[src/rtl/timer_irq_arbiter.sv]
// Timer interrupt arbiter: edge-detects channel and terminal-count interrupts into a
// masked pending register and hands one source at a time to the CPU (req/ack/EOI).
module timer_irq_arbiter #(
    parameter int CHANNELS = 8,
    parameter int ID_W     = $clog2(CHANNELS + 1)
) (
    input  logic                CLK,
    input  logic                RST,
    input  logic [CHANNELS-1:0] t_irq,
    input  logic                tc_irq,
    input  logic                mask_we,
    input  logic [CHANNELS:0]   mask_wdata,
    output logic                irq_req,
    output logic [ID_W-1:0]     irq_id,
    input  logic                irq_ack,
    input  logic                irq_eoi,
    output logic [CHANNELS:0]   pending,
    output logic [CHANNELS:0]   mask,
    output logic [CHANNELS:0]   overrun,
    input  logic [CHANNELS:0]   overrun_clr,
    output logic [1:0]          fsm_state
);

    localparam int SRC = CHANNELS + 1;

    // CPU handshake: irq_req stays high with irq_id stable until irq_ack is seen in REQ;
    // the grant then sits in SERVICE until irq_eoi. ack/eoi in any other state are ignored.
    typedef enum logic [1:0] {
        IDLE    = 2'd0,
        REQ     = 2'd1,
        SERVICE = 2'd2
    } state_t;

    state_t          state_q, state_d;
    logic [SRC-1:0]  src, prev_q, edges, eligible, ack_clr;
    logic [SRC-1:0]  pending_q, mask_q, overrun_q;
    logic [ID_W-1:0] id_q, id_d, rr_q, rr_d, pick;
    logic            pick_valid;
    logic [ID_W:0]   scan_sum;
    logic [ID_W-1:0] scan_idx;

    assign src      = {tc_irq, t_irq};
    assign edges    = src & ~prev_q;
    assign eligible = pending_q & mask_q;

    always_comb begin
        ack_clr = '0;
        if (state_q == REQ && irq_ack) begin
            ack_clr[id_q] = 1'b1;
        end
    end

    // Rotating priority: scan from the highest offset down so the lowest offset from rr_q wins.
    always_comb begin
        pick       = '0;
        pick_valid = 1'b0;
        scan_sum   = '0;
        scan_idx   = '0;
        for (int k = SRC - 1; k >= 0; k--) begin
            scan_sum = {1'b0, rr_q} + (ID_W + 1)'(k);
            if (scan_sum >= (ID_W + 1)'(SRC)) begin
                scan_sum = scan_sum - (ID_W + 1)'(SRC);
            end
            scan_idx = scan_sum[ID_W-1:0];
            if (eligible[scan_idx]) begin
                pick       = scan_idx;
                pick_valid = 1'b1;
            end
        end
    end

    always_comb begin
        state_d = state_q;
        id_d    = id_q;
        rr_d    = rr_q;
        case (state_q)
            IDLE: begin
                if (pick_valid) begin
                    id_d    = pick;
                    state_d = REQ;
                end
            end
            REQ: begin
                if (irq_ack) begin
                    rr_d    = (id_q == ID_W'(SRC - 1)) ? '0 : id_q + 1'b1;
                    state_d = SERVICE;
                end
            end
            SERVICE: begin
                if (irq_eoi) begin
                    state_d = IDLE;
                end
            end
            default: state_d = IDLE;
        endcase
    end

    always_ff @(posedge CLK or posedge RST) begin
        if (RST) begin
            state_q   <= IDLE;
            id_q      <= '0;
            rr_q      <= '0;
            prev_q    <= '0;
            pending_q <= '0;
            mask_q    <= '0;
            overrun_q <= '0;
        end else begin
            state_q   <= state_d;
            id_q      <= id_d;
            rr_q      <= rr_d;
            prev_q    <= src;
            // A fresh edge beats an ack clear; an edge on a still-pending source is an overrun.
            pending_q <= (pending_q & ~ack_clr) | edges;
            overrun_q <= (overrun_q & ~overrun_clr) | (edges & pending_q & ~ack_clr);
            if (mask_we) begin
                mask_q <= mask_wdata;
            end
        end
    end

    assign irq_req   = (state_q == REQ);
    assign irq_id    = id_q;
    assign pending   = pending_q;
    assign mask      = mask_q;
    assign overrun   = overrun_q;
    assign fsm_state = state_q;

endmodule

[config.mk]
export PLATFORM = ihp-sg13g2
export DESIGN_NAME = timer_irq_arbiter
export DESIGN_NICKNAME = d
export VERILOG_FILES = /design/src/rtl/timer_irq_arbiter.sv
export SDC_FILE = /design/constraint.sdc
export NUM_CORES = 1
export LEC_CHECK = 0
export BUFFER_PORTS_ARGS = -buffer_cell sg13g2_buf_2
export CAP_MARGIN = 20
export CORE_MARGIN = 20
export CORE_UTILIZATION = 50
export DETAILED_ROUTE_END_ITERATION = 10
export HOLD_SLACK_MARGIN = 0.03
export PLACE_DENSITY = 0.71
export SLEW_MARGIN = 20
export SYNTH_ARGS = -nofsm -noshare
export SYNTH_HDL_FRONTEND = slang
export SYNTH_SLANG_ARGS = --single-unit
[constraint.sdc]
create_clock -name CLK -period 2.6 [get_ports CLK]
set_clock_uncertainty 0.1 [all_clocks]
set_input_delay 0.13 -clock CLK [delete_from_list [all_inputs] [get_ports CLK]]
set_output_delay 0.13 -clock CLK [all_outputs]
set_load 0.02 [all_outputs]
==> metrics.md <==
| Metric | Value |
|---|---|
| GRT Overall Usage | 0.105 |
| Non-Filler Instances | 674 |
| DR WL Metal4 | 2270 um |
| Max-fanout violation count | 0 |
| Final instance area | 0.00844 mm2 |
| Critical Path AT | 2390 ps |
| Cell variety after synth | 38 |
| CP startpoint kind | register |
| TritonCTS clock tree | done |
| Initial core utilization | 0.520 |
| Core box area | 0.0142 mm2 |
| Insertion delay of the later-clocked pin in the worst-skew pair | 230 ps |
| Final setup fails | 0 |
| Compound-Gate Fraction of Synth Area | 0.218 |
| Syn_nets | 583 |
| CP max FO | 8 |
| Min-Delay Path Class | input pin to register |
| Die ar. | 0.0261 mm2 |
| Terminus of the critical flop-to-flop path | irq_id[2] |
| Die Ht | 161 um |
| Unrepaired setup endpoints after global routing | no |
| Hold path endpoint | mask[4] |
| HP Start | mask_we |
| Relative slew slack | 0.860 |
| Yosys reg bits | 46 |
| Syn Inst Count | 551 |
| Worst-Margin Slew | 352 ps |
| Crit path capture type | register |
| Routability congestion estimate | 0.662 |
| Placed Cells | 632 |
| Layout net count | 706 |
| Largest family of logic cells by synthesized area | simple AND/OR/NAND/NOR gates |
| Top sig layer | Metal5 |
| Crit. Startpoint | rr_q[0] |
| Setup ws final | 206 ps |
| Ys Warns | 1 |
| Highest Clock Rate | 418 MHz |
| FP Rows | 31 |
| Ports | 66 |
| Hold Vio Cnt, Final | 0 |
| Hold Path Stages | 2 |
| Vias in the first global route | 4612 |
| N_diodes | 0 |
| Detailed Place HPWL | 16300 um |
| Final Cycle Share | 0.921 |
| Share of cells above drive strength 1 | 0.135 |
| Mux cell area share after synthesis | 0.0396 |
| Area Overhead vs Synth | 14.5% |
| First-pass GRT wire length | 31300 um |
| Simple-gate share of the synthesized area | 0.329 |
| Total CTS buffers | 9 |
| Status | completed |
| Power Density | 530 mW/mm2 |
| Max Cap Violations | 0 |
| Placed cell areas | 0.00779 mm2 |
| Setup TNS | 0 ps |
| Metal3 wire len | 8700 um |
| R2r setup slk | 210 ps |
| N_taps | 0 |
| Post-CTS sizing | 0 |
| Total of fill cells in the finished design | 795 |
| Clk pin slew, worst setup/hold paths | 40 ps |
| Post-Syn Area | 0.00737 mm2 |
| Largest net degree at the start of global routing | 9 |
| Setup bufs post-CTS | 0 |
| Start of the worst register-to-register path | rr_q[0] |
| Die X | 161 um |
| Residual DRC | 0 |
| Vias/cell | 7.27 |
| Via count | 4899 |
| Min cycle time layout | 2390 ps |
| Worst hold slack | 52.6 ps |
| Max-slew violations | 0 |
| Wire length on Metal2 | 9550 um |
| Finished Core Util | 0.595 |
| DRT iter0 DRCs | 421 |
| Routed wire length | 20800 um |
| Seq/Total Area, Yosys | 0.306 |
| LEAKAGE | 405 nW |
| Avg Synthesized Cell Area | 13.4 um2 |
| Clk sinks | 46 |
| Peak VDD IR | 0.0105 V |
| Initial antenna violation count | 0 |
| Routed Antenna Nets | 0 |
| Total power | 4.47 mW |
| WS Path Type | register to register |
| Worst path required time | 2600 ps |
| H-Tree Depth | 3 |
| Clk buf depth | 2 |
| Drt wl/cell | 30.8 um |
| XOR/XNOR Fraction of Synth Area | 0.0158 |
| Grt ovf | 0 |
| Worst Setup Slack post-DPL | 294 ps |
| FF-to-FF path depth | 12 |
| Drt first pass iters | 5 |
| Root buf cell | buf_4 |
| Hold buffers post-CTS | 31 |
| Port Buf Inserts | 65 |
cells in the mapped netlist, drive strengths merged:
cell,instances,area share
a21oi,44,0.054
xor2,3,0.0059
or4,1,0.0020
nor2,35,0.035
nand3b,6,0.010
nand2b,33,0.041
inv,10,0.0079
nand4,12,0.018
a221oi,16,0.032
a21o,12,0.021
or3,3,0.0052
xnor2,5,0.0098
a22oi,19,0.028
buf,45,0.084
dfrbpq,46,0.31
nand3,37,0.046
mux2,14,0.034
nor2b,16,0.021
nor3,28,0.035
mux4,1,0.0052
and4,3,0.0059
or2,11,0.014
and3,6,0.010
o21ai,68,0.084
nor4,6,0.0089
nand2,51,0.052
and2,20,0.025
sequential cells by signal, indices dropped and copies added (netlist names):
| signal | flops |
|---|---|
| prev_q | 9 |
| rr_q | 4 |
| pending | 9 |
| mask | 9 |
| fsm_state | 2 |
| irq_id | 4 |
| overrun | 9 |
placed cells by master, fill, tap and decap left out, types with 4 or more instances in the layout:
master          n
buf_1          58
buf_2          68
nor3_1         27
nand3b_1        6
nand3_1        37
xnor2_1         5
a21o_1         12
dfrbpq_1       46
nand2b_1       33
a21oi_1        44
nor4_1          6
and2_1         19
nor2_1         33
nand2_2         4
mux2_1         14
dlygate4sd3_1  31
and3_1          5
inv_1          10
o21ai_1        68
a22oi_1        19
nand2_1        47
a221oi_1       16
nor2b_1        13
or2_1          11
buf_4           9
nand4_1        12
report_power, final:
group          total, mW  internal (mW)  switching (mW)
registers           1.26           1.14           0.120
logic               2.94           1.08            1.86
clock network      0.277          0.129           0.148
worst max path at each step:
stage / slack (ps) / to
3_3_place_gp: 380 / irq_id[2]
4_1_cts: 270 / irq_id[2]
6_report: 210 / irq_id[2]
3_5_place_dp: 290 / irq_id[2]
5_1_grt: 60 / irq_id[2]
2_1_floorplan: 740 / irq_id[2]
critical path, cell delays in order, from the launching register on:
cell	delay [ps]
dfrbpq_1	280
buf_1	190
buf_1	150
nand3b_1	120
nand2_1	140
a221oi_1	240
and2_1	190
nand4_1	180
nor3_2	130
nand4_1	230
and2_2	160
and4_1	80
a22oi_1	60
final cells by class:
| type | instances | area [um2] | area share |
|---|---|---|---|
| inverters | 10 | 58.1 | 0.00688 |
| multi-input cells | 450 | 4440 | 0.526 |
| flip-flops and latches | 46 | 2250 | 0.267 |
| clock buffers | 9 | 131 | 0.0155 |
| clock inverters | 2 | 10.9 | 0.00129 |
| repair buffers | 157 | 1540 | 0.183 |
cells by family after synthesis:
family                 Yosys count
AND/OR/NAND/NOR                268
AO/OA/AOI/OAI                  159
flip-flops                      46
multiplexers                    15
buffers and inverters           55
XOR/XNOR                         8
layer usage:
layer / GRT usage / vias up
Metal2: 0.268 / 2211
Metal4: 0.00454 / 41
Metal1: - / 2259
Metal5: 0 / -
Metal3: 0.160 / 388
No activity file was read; power rests on OpenSTA's default activity.
